## config.mk

```make
export PLATFORM = ihp-sg13g2
export DESIGN_NAME = traffic_lights_fsm
export DESIGN_NICKNAME = d
export VERILOG_FILES = /design/src/rtl/traffic_pkg.sv /design/src/rtl/dwell_timer.sv /design/src/rtl/traffic_lights_fsm.sv
export SDC_FILE = /design/constraint.sdc
export NUM_CORES = 1
export LEC_CHECK = 0
export ABC_CLOCK_PERIOD_IN_PS = 900
export BUFFER_PORTS_ARGS = -buffer_cell sg13g2_buf_2
export CAP_MARGIN = 30
export CORE_AREA = 17 17 80 83
export CTS_CLUSTER_SIZE = 8
export DETAILED_ROUTE_END_ITERATION = 7
export DIE_AREA = 0 0 97 100
export GPL_TIMING_DRIVEN = 0
export SETUP_SLACK_MARGIN = 0.05
export SLEW_MARGIN = 15
export SYNTH_ARGS = -nofsm -noshare
export SYNTH_HDL_FRONTEND = slang
export SYNTH_SLANG_ARGS = --single-unit
```

## constraint.sdc

```tcl
create_clock -name clk -period 0.9 [get_ports clk]
set_clock_uncertainty 0.05 [all_clocks]
set_input_delay 0.045 -clock clk [delete_from_list [all_inputs] [get_ports clk]]
set_output_delay 0.045 -clock clk [all_outputs]
set_load 0.05 [all_outputs]
```

## src/rtl/traffic_pkg.sv

```systemverilog
// Shared types for the two-street traffic light controller.
package traffic_pkg;

    // Light code driven onto each street; 2'b11 is never produced.
    typedef enum logic [1:0] {
        GREEN  = 2'b00,
        YELLOW = 2'b01,
        RED    = 2'b10
    } light_t;

    // Controller states, binary encoded.
    typedef enum logic [1:0] {
        S0 = 2'd0,  // A green, B red
        S1 = 2'd1,  // A yellow, B red
        S2 = 2'd2,  // A red, B green
        S3 = 2'd3   // A red, B yellow
    } state_t;

    localparam int unsigned DwellWidth = 8;

    // True for the states whose duration is set by the dwell timer.
    function automatic logic is_yellow(input state_t s);
        return (s == S1) || (s == S3);
    endfunction

endpackage

```

## src/rtl/dwell_timer.sv

```systemverilog
// Counts cycles spent in a yellow phase and flags when the last cycle is reached.
module dwell_timer
    import traffic_pkg::*;
#(
    parameter int unsigned YELLOW_CYCLES = 1
) (
    input  logic clk,
    input  logic reset,
    input  logic clear_i,
    input  logic en_i,
    output logic done_o,
    output logic ovf_o
);

    logic [DwellWidth-1:0] cnt_q;
    logic [DwellWidth-1:0] cnt_d;

    // Next count: clear wins over enable; holds when idle.
    always_comb begin
        cnt_d = cnt_q;
        if (clear_i) begin
            cnt_d = '0;
        end else if (en_i) begin
            cnt_d = cnt_q + 1'b1;
        end
    end

    // Counter register with synchronous reset.
    always_ff @(posedge clk) begin
        if (reset) begin
            cnt_q <= '0;
        end else begin
            cnt_q <= cnt_d;
        end
    end

    assign done_o = (cnt_q == DwellWidth'(YELLOW_CYCLES - 1));
    // Can only be reached if the counter is corrupted; the FSM recovers to S0.
    assign ovf_o  = (cnt_q == {DwellWidth{1'b1}});

endmodule

```

## src/rtl/traffic_lights_fsm.sv

```systemverilog
// Moore controller for a two-street intersection with sensor-held green phases.
module traffic_lights_fsm
    import traffic_pkg::*;
#(
    parameter int unsigned YELLOW_CYCLES = 1
) (
    input  logic       clk,
    input  logic       reset,
    input  logic       TA,
    input  logic       TB,
    output logic [1:0] LA,
    output logic [1:0] LB
);

    state_t state_q;
    state_t state_d;
    logic   dwell_done;
    logic   dwell_ovf;
    logic   dwell_clear;
    logic   dwell_en;
    light_t la;
    light_t lb;

    // Restart the dwell count whenever the state moves so each yellow starts at zero.
    assign dwell_clear = (state_d != state_q);
    assign dwell_en    = is_yellow(state_q);

    dwell_timer #(
        .YELLOW_CYCLES(YELLOW_CYCLES)
    ) u_dwell_timer (
        .clk    (clk),
        .reset  (reset),
        .clear_i(dwell_clear),
        .en_i   (dwell_en),
        .done_o (dwell_done),
        .ovf_o  (dwell_ovf)
    );

    // Next-state logic; each sensor matters only in its own green state.
    always_comb begin
        state_d = state_q;
        if (dwell_ovf) begin
            state_d = S0;
        end else begin
            unique case (state_q)
                S0:      state_d = TA ? S0 : S1;
                S1:      state_d = dwell_done ? S2 : S1;
                S2:      state_d = TB ? S2 : S3;
                S3:      state_d = dwell_done ? S0 : S3;
                default: state_d = S0;
            endcase
        end
    end

    // State register; reset has priority over every transition.
    always_ff @(posedge clk) begin
        if (reset) begin
            state_q <= S0;
        end else begin
            state_q <= state_d;
        end
    end

    // Moore output decode from the state register only.
    always_comb begin
        la = RED;
        lb = RED;
        unique case (state_q)
            S0:      begin la = GREEN;  lb = RED;    end
            S1:      begin la = YELLOW; lb = RED;    end
            S2:      begin la = RED;    lb = GREEN;  end
            S3:      begin la = RED;    lb = YELLOW; end
            default: begin la = RED;    lb = RED;    end
        endcase
    end

    assign LA = la;
    assign LB = lb;

endmodule

```

==> run summary, run 1 <==
• **largest net degree at the start of global routing** 9
• **Ys Warns** 1
• **total clock buffers created by CTS** 3
• **Syn-to-layout area delta** 40.18%
• **RSZ-0062 raised after global routing** yes
• **depth of the CTS H-tree** 1
• **root cell of the clock tree** sg13g2_buf_2
• **antenna diode instance count** 0
• **Worst IR Drop VDD** 4.384 mV
• **sequential area share after synthesis** 49.09%
• **Global Route Metal2 Usage** 8.578%
• **nets@finish** 101
• **Gate Count Post-Synth** 58
• **violated checks** negative setup slack
• **max-slew violations** 0
• **minimum setup slack after placement** -0.1003 ns
• **overall die area** 0.009700 mm^2
• **Worst-Skew Late Latency** 0.16 ns
• **run status** finished with violations
• **power per unit of standard cell area** 843.5 mW/mm^2
• **time the final worst path needs with I/O delays and setup** 0.9950 ns
• **count of nets left with antenna violations after detail routing** 0
• **Vias** 487
• **post-route non-filler standard cell count** 96
• **static leakage power** 0.1562 uW
• **synthesized area per cell** 17.21 um^2
• **cell count after placement** 75
• **Metal3 usage in global routing** 4.026%
• **dominant cell type by area after synthesis** sg13g2_dfrbpq_1
• **GRT busiest layer** Metal2
• **number of primary I/O pins** 8
• **slew margin rel.** 93.23%
• **DRT Pass-1 Iters** 2
• **area of the mapped netlist** 997.9 um^2
• **Critical Path AT** 0.98 ns
• **1st-iter DRT viols** 19
• **Maximum Capacitance Violations** 0
• **ranking of synthesized cells by area** sg13g2_dfrbpq_1, sg13g2_xor2_1, sg13g2_nor2_1, sg13g2_and4_2, sg13g2_nand2_1
• **WL/cell** 18.09 um
• **TritonCTS clock tree** built
• **final-report setup violation count** 10
• **post-detailed-placement half-perimeter wirelength** 1128 um
• **required arrival time at the worst endpoint** 0.89 ns
• **GRT Metal4 Usage** 0%
• **count of cell types in the netlist** 24
• **total congestion overflow after global routing** 0
• **post-DR vias/cell** 5.073
• **worst slew pin tran** 0.1698 ns
• **proportion of netlist area held by the largest area contributor** 49.09%
• **Placeable Area** 0.003774 mm^2
• **number of buffer cells added on primary ports** 7
• **aggregate global-route resource usage** 2.975%
• **Clock Pin Slew Worst Setup and Hold Paths** 0.06 ns
• **starting density of the core** 26.44%
• **critical path endpoint category** register
• **number of antenna violations at the first check in global routing** 0
• **maximum fanout along the worst path** 8
• **placer's final routability congestion estimate** 0.4355
• **vertical extent of the die** 100 um
• **Layout fillers** 243
• **worst min-delay path class** in2reg
• **number of max-fanout violations in the final report** 0
• **maximum clock rate** 1005 MHz
• **DR DRC count** 0
• **Final Hold Vio Count** 0
• **Die W** 97 um
• **CP Launch Type** register
• **Cell Rows** 16
• **flip-flop and latch count after synthesis** 10
• **Well Taps** 0
• **total number of clock tree sinks** 10
• **Max Root-Sink Buffers** 2
• **wire length of the first global-routing pass** 2988 um
• **ratio of cells with drive above 1 in the final layout** 31.25%
• **vias in the first global route** 521
• **Period Utilization, post-route** 110.6%
• **total detailed-routing wirelength** 1737 um
• **final setup margin** -0.09502 ns
• **Crit Path Class** reg2reg
-- synthesized netlist by cell type --
cell / n
sg13g2_or2_2: 1
sg13g2_or4_1: 1
sg13g2_a22oi_1: 1
sg13g2_inv_1: 2
sg13g2_nor3_2: 1
sg13g2_nor2b_1: 2
sg13g2_nand2b_1: 2
sg13g2_buf_4: 1
sg13g2_a21o_1: 2
sg13g2_nand2_1: 4
sg13g2_and4_2: 2
sg13g2_o21ai_1: 1
sg13g2_buf_1: 1
sg13g2_nor3_1: 2
sg13g2_tiehi: 1
sg13g2_nand4_1: 2
sg13g2_nor2_1: 7
sg13g2_nor4_2: 1
sg13g2_dfrbpq_1: 10
sg13g2_and2_1: 1
sg13g2_xor2_1: 6
sg13g2_nand3_1: 3
sg13g2_xnor2_1: 2
sg13g2_a21oi_1: 2
-- cell families (layout without fill, tap and decap cells) --
group / after synthesis / in the layout / share of synthesized area (%)
simple gates: 29 / 29 / 28.91
compound gates: 6 / 6 / 6.360
flops: 10 / 10 / 49.09
buf+inv: 4 / 33 / 3.273
other cells: 1 / 10 / 0.7273
xor+xnor: 8 / 8 / 11.64
-- critical path: stages, from the launching register on --
cell and delay, ns:
sg13g2_dfrbpq_2 0.20, sg13g2_and4_2 0.22, sg13g2_a21o_1 0.12, sg13g2_a22oi_1 0.07
sg13g2_buf_4 0.11, sg13g2_nor3_2 0.09
-- through the flow --
stage | cell area (um^2) | total power (uW) | hold slack, ns | utilization, % | TNS (ns)
6_report | 1399 | 1180 | 0.04627 | 37.07 | -0.5578
2_1_floorplan | 1074 | 846.7 | 0.1195 | - | 0
4_1_cts | 1341 | 1139 | 0.04215 | 35.53 | -0.5127
5_1_grt | 1399 | 1231 | 0.05212 | 37.07 | -1.367
3_5_place_dp | 1145 | 912.8 | 0.2182 | 30.34 | -0.6774
3_3_place_gp | 1138 | 903.2 | 0.2082 | 30.14 | -0.4063
-- cell type report --
class	count	area (um^2)	area share (%)
clock buffers	4	34.47	2.464
inverters	2	12.70	0.9079
repair buffers	25	263.1	18.81
flip-flops and latches	10	506.2	36.19
multi-input cells	43	471.7	33.72
tie cells	10	72.58	5.188
plain buffers	2	38.10	2.724
-- state kept, by name, indices dropped and copies added, names as in the netlist --
| register | count |
|---|---|
| u_dwell_timer.cnt_q | 8 |
| state_q | 2 |
-- cell usage in the layout, fill, tap and decap left out, types with 2 or more instances in the layout --
cell type and instances:
sg13g2_buf_1 17, sg13g2_tiehi 10, sg13g2_xor2_1 6, sg13g2_a21o_1 2, sg13g2_dfrbpq_2 9, sg13g2_nand3_1 3, sg13g2_nor3_1 2, sg13g2_buf_2 9
sg13g2_nand2b_1 2, sg13g2_a21oi_1 2, sg13g2_nor2_1 6, sg13g2_nand4_1 2, sg13g2_buf_8 3, sg13g2_xnor2_1 2, sg13g2_nand2_1 4, sg13g2_nor2b_1 2
sg13g2_and4_2 2
-- metal layers --
layer / vias up / wire length (um)
Metal3: 2 / 750
Metal4: 0 / 14
Metal1: 272 / -
Metal5: - / 0
Metal2: 213 / 972
-- final timing paths --
check,from,end,slack (ns),cells past startpoint
worst max-delay path,u_dwell_timer.cnt_q[3],u_dwell_timer.cnt_q[0],-0.1,5
worst min-delay path,reset,state_q[1],0.05,3
worst max register to register,u_dwell_timer.cnt_q[3],u_dwell_timer.cnt_q[0],-0.1,5
worst min register to register,u_dwell_timer.cnt_q[6],u_dwell_timer.cnt_q[6],0.31,2
-- power by group --
group,internal (uW),switching (uW)
sequential,643,25.2
clock,78.7,93.1
combinational,167,173
-- repair_timing --
item / 4_1_cts / 5_1_grt
gates resized for setup: 13 / 2
cloned: 0 / 0
pin swaps: 7 / 2
setup endpoints to repair: 12 / 12
setup buffers: 14 / 3
hold buffers: 0 / 0
Note: power is estimated with default switching activity, not from simulation.
==> inputs of run 2 (changes only) <==
--- a/config.mk
+++ b/config.mk
@@ -17,4 +17,5 @@
 export SLEW_MARGIN = 15
 export SYNTH_ARGS = -nofsm -noshare
 export SYNTH_HDL_FRONTEND = slang
+export SYNTH_HIERARCHICAL = 1
 export SYNTH_SLANG_ARGS = --single-unit
==> run 2 against run 1 <==
The run still ends with negative setup slack unresolved. Sequential power shrank 5.8%. Fmax is 14% lower. Non-clock buffer count increased by 5. Die area is the same. Register-to-register slack got worse by 0.16 ns. Critical path depth up 3. Routed wire length up 12%. Synthesized cell count up 6.9%. Synthesized area rose by 1.3%. Critical path type unchanged. Critical endpoint is now u_dwell_timer/cnt_q[6].
==> run summary, run 2 <==
• **run status** finished with violations
• **violated checks** negative setup slack
• **ratio of cells with drive above 1 in the final layout** 34.29%, +3.0 points
• **DRT Pass-1 Iters** 4, +2
• **total number of clock tree sinks** 10, unchanged
• **final setup margin** -0.2561 ns, -0.1611 ns
• **Critical Path AT** 1.15 ns, +0.17 ns
• **number of flip-flops in the largest register** 8, unchanged
• **Layout fillers** 237, -2.5%
• **cell with the biggest individual delay on the critical path** sg13g2_dfrbpq_2
• **Clock Pin Slew Worst Setup and Hold Paths** 0.06 ns, about the same
• **worst min-delay path class** in2reg
• **flip-flop and latch count after synthesis** 10, unchanged
• **share of synthesized cell area in and, or, nand and nor gates** 27.11%, -1.8 points
• **dominant cell type by area after synthesis** sg13g2_dfrbpq_1
• **Routed Metal3 length** 781 um, +4.1%
• **most common library cells after synthesis** sg13g2_dfrbpq_1, sg13g2_o21ai_1, sg13g2_nor2_1
• **post-synthesis compound-gate area fraction** 9.874%, +3.5 points
• **most frequent standard cell in the layout excluding fill and tap cells** sg13g2_buf_1
• **Worst IR Drop VDD** 4.917 mV, +12%
• **area of the multi-input gates** 533.4 um^2, +13%
• **count of nets left with antenna violations after detail routing** 0, unchanged
• **cells along the critical path** nand4_1 > buf_1 > buf_1 > buf_1 > buf_1 > buf_1 > or3_1 > a21oi_2
• **worst slew pin tran** 0.2688 ns, +0.09907 ns
• **critical path buffer and inverter count** 5, +4
• **total detailed-routing wirelength** 1945 um, +12%
• **Ys Warns** 4, +3
• **final-report setup violation count** 10, unchanged
• **Syn-to-layout area delta** 45.42%
• **combined flip-flop and latch cell area** 506.2 um^2, unchanged
• **required arrival time at the worst endpoint** 0.90 ns, about the same
• **total length of routed Metal4 wires** 47 um, +240%
• **cell family contributing the most delay on the critical path** buffers and inverters
• **count leader, synth** sg13g2_dfrbpq_1
• **post-DR vias/cell** 5.352, +5.5%
• **count of cell types in the netlist** 21, -13%
• **wire length of the first global-routing pass** 3002 um, +0.47%
• **Well Taps** 0, unchanged
• **Cell Rows** 16, unchanged
• **Period Utilization, post-route** 128.5%, +18 points
• **Crit Path Class** reg2reg
• **number of antenna violations at the first check in global routing** 0, unchanged
• **maximum cell stage delay along the critical path** 0.20 ns, -0.02 ns
• **maximum fanout along the worst path** 4, -4
• **total clock buffers created by CTS** 3, unchanged
• **predominant post-synthesis flop cell** sg13g2_dfrbpq_1
• **post-detailed-placement half-perimeter wirelength** 1257 um, +11%
• **post-route non-filler standard cell count** 105, +9.4%
• **starting density of the core** 26.78%, +0.34 points
• **register bank with the most flops** u_dwell_timer/cnt_q
• **total congestion overflow after global routing** 0, unchanged
• **nets@finish** 110, +8.9%
• **aggregate global-route resource usage** 2.819%, -0.16 points
• **placer's final routability congestion estimate** 0.4355, unchanged
• **WL/cell** 18.52 um, +2.4%
• **Critical Path Most Common Cell** sg13g2_buf_1
• **vertical extent of the die** 100 um, unchanged
• **number of primary I/O pins** 8, unchanged
• **synthesized-area fraction occupied by xor and xnor cells** 7.181%, -4.5 points
• **ranking of synthesized cells by area** sg13g2_dfrbpq_1, sg13g2_o21ai_1, sg13g2_nand4_1, sg13g2_nor2_1, sg13g2_xnor2_1
• **root cell of the clock tree** sg13g2_buf_2
• **number of buffer cells added on primary ports** 7, unchanged
• **top flop regs** u_dwell_timer/cnt_q x8, state_q x2
• **proportion of netlist area held by the largest area contributor** 48.47%, -0.62 points
• **antenna diode instance count** 0, unchanged
• **number of max-fanout violations in the final report** 0, unchanged
• **power per unit of standard cell area** 654.1 mW/mm^2, -22%
• **sequential area share after synthesis** 48.47%, -0.62 points
• **post-route core utilization** 38.94%, +1.9 points
• **largest net degree at the start of global routing** 9, unchanged
• **depth of the CTS H-tree** 1, unchanged
• **time the final worst path needs with I/O delays and setup** 1.156 ns, +0.1611 ns
• **Vias** 562, +15%
• **RSZ-0062 raised after global routing** yes
• **TritonCTS clock tree** built
• **DR DRC count** 0, unchanged
• **static leakage power** 0.1516 uW, -2.9%
• **1st-iter DRT viols** 49, +30
• **synthesized area per cell** 16.30 um^2, -5.3%
• **leading cell types in the layout, fill and taps excluded** sg13g2_buf_1, sg13g2_buf_2, sg13g2_tiehi
• **mux cell area share after synthesis** 3.591%, +3.6 points
• **critical path endpoint category** register
• **maximum clock rate** 865.0 MHz, -14%
• **Gate Count Post-Synth** 62, +6.9%
• **total routed wire length on the Metal2 layer** 1116 um, +15%
• **CP Launch Type** register
• **area of the mapped netlist** 0.001011 mm^2, +1.3%
• **cell count after placement** 79, +5.3%
• **Final Hold Vio Count** 0, unchanged
• **Worst-Skew Late Latency** 0.16 ns, about the same
• **vias in the first global route** 527, +1.2%
• **Max Root-Sink Buffers** 2, unchanged
• **main combinational cell family by area after synthesis** simple AND/OR/NAND/NOR gates
• **overall die area** 0.009700 mm^2, unchanged
• **max-slew violations** 0, unchanged
• **Placeable Area** 0.003774 mm^2, unchanged
• **Die W** 97 um, unchanged
• **Maximum Capacitance Violations** 0, unchanged
• **slew margin rel.** 89.28%, -4.0 points
run 2: power by group:
part / total [uW] / internal (uW) / switching (uW)
Combinational: 160 / 73.0 / 86.7
Sequential: 629 / 618 / 10.7
Clock: 173 / 78.7 / 93.7
run 2: final cells by class:
class                      instances  area share [%]
tie                               10           4.938
multi-input combinational         46           36.30
sequential                        10           34.44
clock buffer                       4           2.346
inverter                           3           1.235
timing repair buffer              31           19.14
buffer                             1           1.605
run 2: timing repair:
item,4_1_cts,5_1_grt
hold buffers,1,0
endpoints found under the hold margin,2,0
setup endpoints to repair,12,12
resized for setup,8,9
setup buffers,11,10
pin swaps,3,11
run 2: worst paths after layout:
path	from	end	slack [ns]	cells past startpoint
max	u_dwell_timer/cnt_q[1]	u_dwell_timer/cnt_q[6]	-0.26	8
min	TB	state_q[0]	0.15	4
max reg2reg	u_dwell_timer/cnt_q[1]	u_dwell_timer/cnt_q[6]	-0.26	8
min reg2reg	u_dwell_timer/cnt_q[0]	u_dwell_timer/cnt_q[0]	0.35	3
run 2: logic make-up (layout without fill, tap and decap cells):
family | after synthesis | count (layout)
and+or+nand+nor | 28 | 28
muxes | 2 | 2
AOI/OAI and AO/OA | 11 | 11
buffers and inverters | 4 | 39
DFF | 10 | 10
xor gates and xnor gates | 5 | 5
other | 2 | 10
run 2: through the flow:
stage          setup slack, ns  instance area (um^2)  power [uW]  setup TNS, ns  hold slack, ns
2_1_floorplan          -0.2805                  1101       735.9         -2.226         0.05100
3_3_place_gp           -0.4190                  1165       766.7         -3.348          0.1391
5_1_grt                -0.3210                  1470       997.7         -2.822          0.1411
6_report               -0.2561                  1470       961.2         -2.097          0.1452
3_5_place_dp           -0.4360                  1179       773.0         -3.509          0.1467
4_1_cts                -0.1944                  1346       955.2         -1.602          0.1401
run 2: tightest hold or removal path: stages:
cell,delay [ns]
sg13g2_buf_2,0.06
sg13g2_mux2_1,0.09
sg13g2_mux2_1,0.11
sg13g2_nor3_2,0.03
run 2: per-layer routing:
layer | part of all wire [%] | vias to the layer above | GRT usage, %
Metal3 | 40 | 8 | 3.760
Metal1 | - | 301 | -
Metal4 | 2.4 | 0 | 0
Metal5 | 0 | - | 0
Metal2 | 57 | 253 | 8.205
==> inputs of run 3 (changes only) <==
--- a/config.mk
+++ b/config.mk
@@ -5,7 +5,7 @@
 export SDC_FILE = /design/constraint.sdc
 export NUM_CORES = 1
 export LEC_CHECK = 0
-export ABC_CLOCK_PERIOD_IN_PS = 900
+export ABC_CLOCK_PERIOD_IN_PS = 1300
 export BUFFER_PORTS_ARGS = -buffer_cell sg13g2_buf_2
 export CAP_MARGIN = 30
 export CORE_AREA = 17 17 80 83
@@ -13,9 +13,9 @@
 export DETAILED_ROUTE_END_ITERATION = 7
 export DIE_AREA = 0 0 97 100
 export GPL_TIMING_DRIVEN = 0
-export SETUP_SLACK_MARGIN = 0.05
 export SLEW_MARGIN = 15
 export SYNTH_ARGS = -nofsm -noshare
 export SYNTH_HDL_FRONTEND = slang
 export SYNTH_HIERARCHICAL = 1
 export SYNTH_SLANG_ARGS = --single-unit
+export TNS_END_PERCENT = 20
==> constraint.sdc (replaced) <==
create_clock -name clk -period 1.3 [get_ports clk]
set_clock_uncertainty 0.05 [all_clocks]
set_input_delay 0.065 -clock clk [delete_from_list [all_inputs] [get_ports clk]]
set_output_delay 0.065 -clock clk [all_outputs]
set_load 0.05 [all_outputs]
==> run 3 against run 2 <==
Final area shrank 16%. Global-route usage shrank 0.22 points. Sequential power is 31% lower. Critical path type unchanged. Critical endpoint is now u_dwell_timer/cnt_q[3]. Power is 34% lower. The run now ends clean. Core utilization shrank 6.3 points. First-iteration DRC count down 69%. Register-to-register slack gained 0.39 ns. Fmax shrank 1.0%. Sequential cell count unchanged.
==> run summary, run 3 (same netlist as run 2, synthesis figures left out) <==
• **run status** finished clean
• **nets@finish** 93, -15%
• **total congestion overflow after global routing** 0, unchanged
• **TritonCTS clock tree** built
• **Clock Pin Slew Worst Setup and Hold Paths** 0.06 ns, about the same
• **Die W** 97 um, unchanged
• **Layout fillers** 256, +8.0%
• **number of buffer cells added on primary ports** 7, unchanged
• **worst min-delay path class** in2reg
• **vias in the first global route** 456, -13%
• **total routed wire length on the Metal2 layer** 895 um, -20%
• **Worst-Skew Late Latency** 0.16 ns, about the same
• **post-layout power** 629.9 uW, -34%
• **Cell Rows** 16, unchanged
• **count of nets left with antenna violations after detail routing** 0, unchanged
• **Placeable Area** 0.003774 mm^2, unchanged
• **Syn-to-layout area delta** 22.08%
• **total length of routed Metal4 wires** 0 um, -100%
• **Final Hold Vio Count** 0, unchanged
• **required arrival time at the worst endpoint** 1.30 ns, +0.40 ns
• **WL/cell** 17.86 um, -3.6%
• **aggregate global-route resource usage** 2.596%, -0.22 points
• **final-report setup violation count** 0, -10
• **Crit Path Class** reg2reg
• **top flop regs** u_dwell_timer/cnt_q x8, state_q x2
• **antenna diode instance count** 0, unchanged
• **fin area** 0.001234 mm^2, -16%
• **Max Root-Sink Buffers** 2, unchanged
• **slew margin rel.** 88.71%, -0.57 points
• **final setup margin** 0.1317 ns, +0.3878 ns
• **largest net degree at the start of global routing** 9, unchanged
• **cells along the critical path** nand4_1 > nor2_2 > buf_1 > nand3b_1 > o21ai_1 > o21ai_1 > or2_2 > nor2_1
• **maximum cell stage delay along the critical path** 0.21 ns, about the same
• **CP Launch Type** register
• **area of the multi-input gates** 488.1 um^2, -8.5%
• **Vias** 472, -16%
• **Critical Path Most Common Cell** sg13g2_o21ai_1
• **total number of clock tree sinks** 10, unchanged
• **total detailed-routing wirelength** 1554 um, -20%
• **Worst IR Drop VDD** 1.932 mV, -61%
• **post-DR vias/cell** 5.425, +1.4%
• **depth of the CTS H-tree** 1, unchanged
• **cell with the biggest individual delay on the critical path** sg13g2_dfrbpq_2
• **ratio of cells with drive above 1 in the final layout** 20.69%, -14 points
• **Routed Metal3 length** 659 um, -16%
• **number of flip-flops in the largest register** 8, unchanged
• **root cell of the clock tree** sg13g2_buf_2
• **minimum setup slack after placement** -0.2020 ns, +0.2340 ns
• **DRT Pass-1 Iters** 2, -2
• **maximum clock rate** 856.0 MHz, -1.0%
• **maximum fanout along the worst path** 8, +4
• **leading cell types in the layout, fill and taps excluded** sg13g2_buf_2, sg13g2_tiehi, sg13g2_o21ai_1, sg13g2_buf_1
• **register bank with the most flops** u_dwell_timer/cnt_q
• **starting density of the core** 26.78%, unchanged
• **max-slew violations** 0, unchanged
• **worst slew pin tran** 0.2830 ns, +0.01419 ns
• **overall die area** 0.009700 mm^2, unchanged
• **time the final worst path needs with I/O delays and setup** 1.168 ns, +0.01215 ns
• **critical path endpoint category** register
• **number of primary I/O pins** 8, unchanged
• **placer's final routability congestion estimate** 0.4355, unchanged
• **number of antenna violations at the first check in global routing** 0, unchanged
• **Cell Area, Placed** 0.001147 mm^2, -2.8%
• **Critical Path AT** 1.17 ns, +0.02 ns
• **static leakage power** 0.1625 uW, +7.2%
• **Well Taps** 0, unchanged
• **total negative slack** 0 ns, +2.097 ns
• **post-detailed-placement half-perimeter wirelength** 1175 um, -6.5%
• **power per unit of standard cell area** 510.6 mW/mm^2, -22%
• **combined flip-flop and latch cell area** 499.0 um^2, -1.4%
• **wire length of the first global-routing pass** 2714 um, -9.6%
• **RSZ-0062 raised after global routing** no
• **vertical extent of the die** 100 um, unchanged
• **Period Utilization, post-route** 89.87%, -39 points
• **DR DRC count** 0, unchanged
• **total clock buffers created by CTS** 3, unchanged
• **number of max-fanout violations in the final report** 0, unchanged
• **1st-iter DRT viols** 15, -69%
• **Maximum Capacitance Violations** 0, unchanged
run 3: changes by cell type in the layout (fill, tap and decap cells not counted), moves of 2 or more:
| cell | previous run | this run |
|---|---|---|
| sg13g2_nor4_2 | 2 | 0 |
| sg13g2_buf_2 | 12 | 10 |
| sg13g2_dfrbpq_2 | 9 | 5 |
| sg13g2_buf_1 | 19 | 7 |
| sg13g2_buf_4 | 2 | 0 |
| sg13g2_nor4_1 | 0 | 2 |
| sg13g2_a21oi_1 | 1 | 4 |
| sg13g2_dfrbpq_1 | 1 | 5 |
| sg13g2_buf_8 | 2 | 0 |
| sg13g2_a21oi_2 | 3 | 0 |
run 3: final timing paths:
path                            slack (ns)                    from                     end  cells after the start
worst max-delay path                  0.13  u_dwell_timer/cnt_q[1]  u_dwell_timer/cnt_q[3]                      8
worst min-delay path                  0.16                      TB              state_q[0]                      4
worst max register to register        0.13  u_dwell_timer/cnt_q[1]  u_dwell_timer/cnt_q[3]                      8
worst min register to register        0.29  u_dwell_timer/cnt_q[4]  u_dwell_timer/cnt_q[4]                      2
run 3: cell type report:
class / instances / share of cell area, %
Clock buffer: 3 / 2.206
Inverter: 3 / 1.324
Multi-Input combinational cell: 46 / 39.56
Sequential cell: 10 / 40.44
Tie cell: 10 / 5.882
Timing Repair Buffer: 15 / 10.59
run 3: timing repair:
| action | 4_1_cts | 5_1_grt |
|---|---|---|
| endpoints found under the hold margin | 2 | 0 |
| pin swaps | 2 | 3 |
| setup buffers | 2 | 3 |
| endpoints found under the setup margin | 8 | 8 |
| gates resized for setup | 2 | 5 |
| hold buffers | 1 | 0 |
run 3: power by group:
group          internal [uW]  switching (uW)  total (uW)
sequential               427            8.38         435
combinational           32.4            52.4        84.8
clock                   46.0            63.8         110
run 3: per-stage QoR:
step	hold WS, ns	cells	utilization [%]
floorplan	0.07100	70	-
global placement	0.1555	77	30.00
detailed placement	0.1558	79	30.38
CTS	0.1579	85	32.07
global route	0.1532	87	32.69
finish	0.1600	87	32.69
run 3: worst max-delay path, delay by kind of cell (launching register included):
kind	cells	cell delay, ns
DFF	1	0.21
buffers and inverters	1	0.09
AOI/OAI and AO/OA	2	0.15
and+or+nand+nor	5	0.55
run 3: routing by layer:
metal	GRT usage, %	share of wire, %	up-vias
Metal1	-	-	266
Metal2	7.032	58	206
Metal4	0	0	0
Metal5	0	0	-
Metal3	3.836	42	0
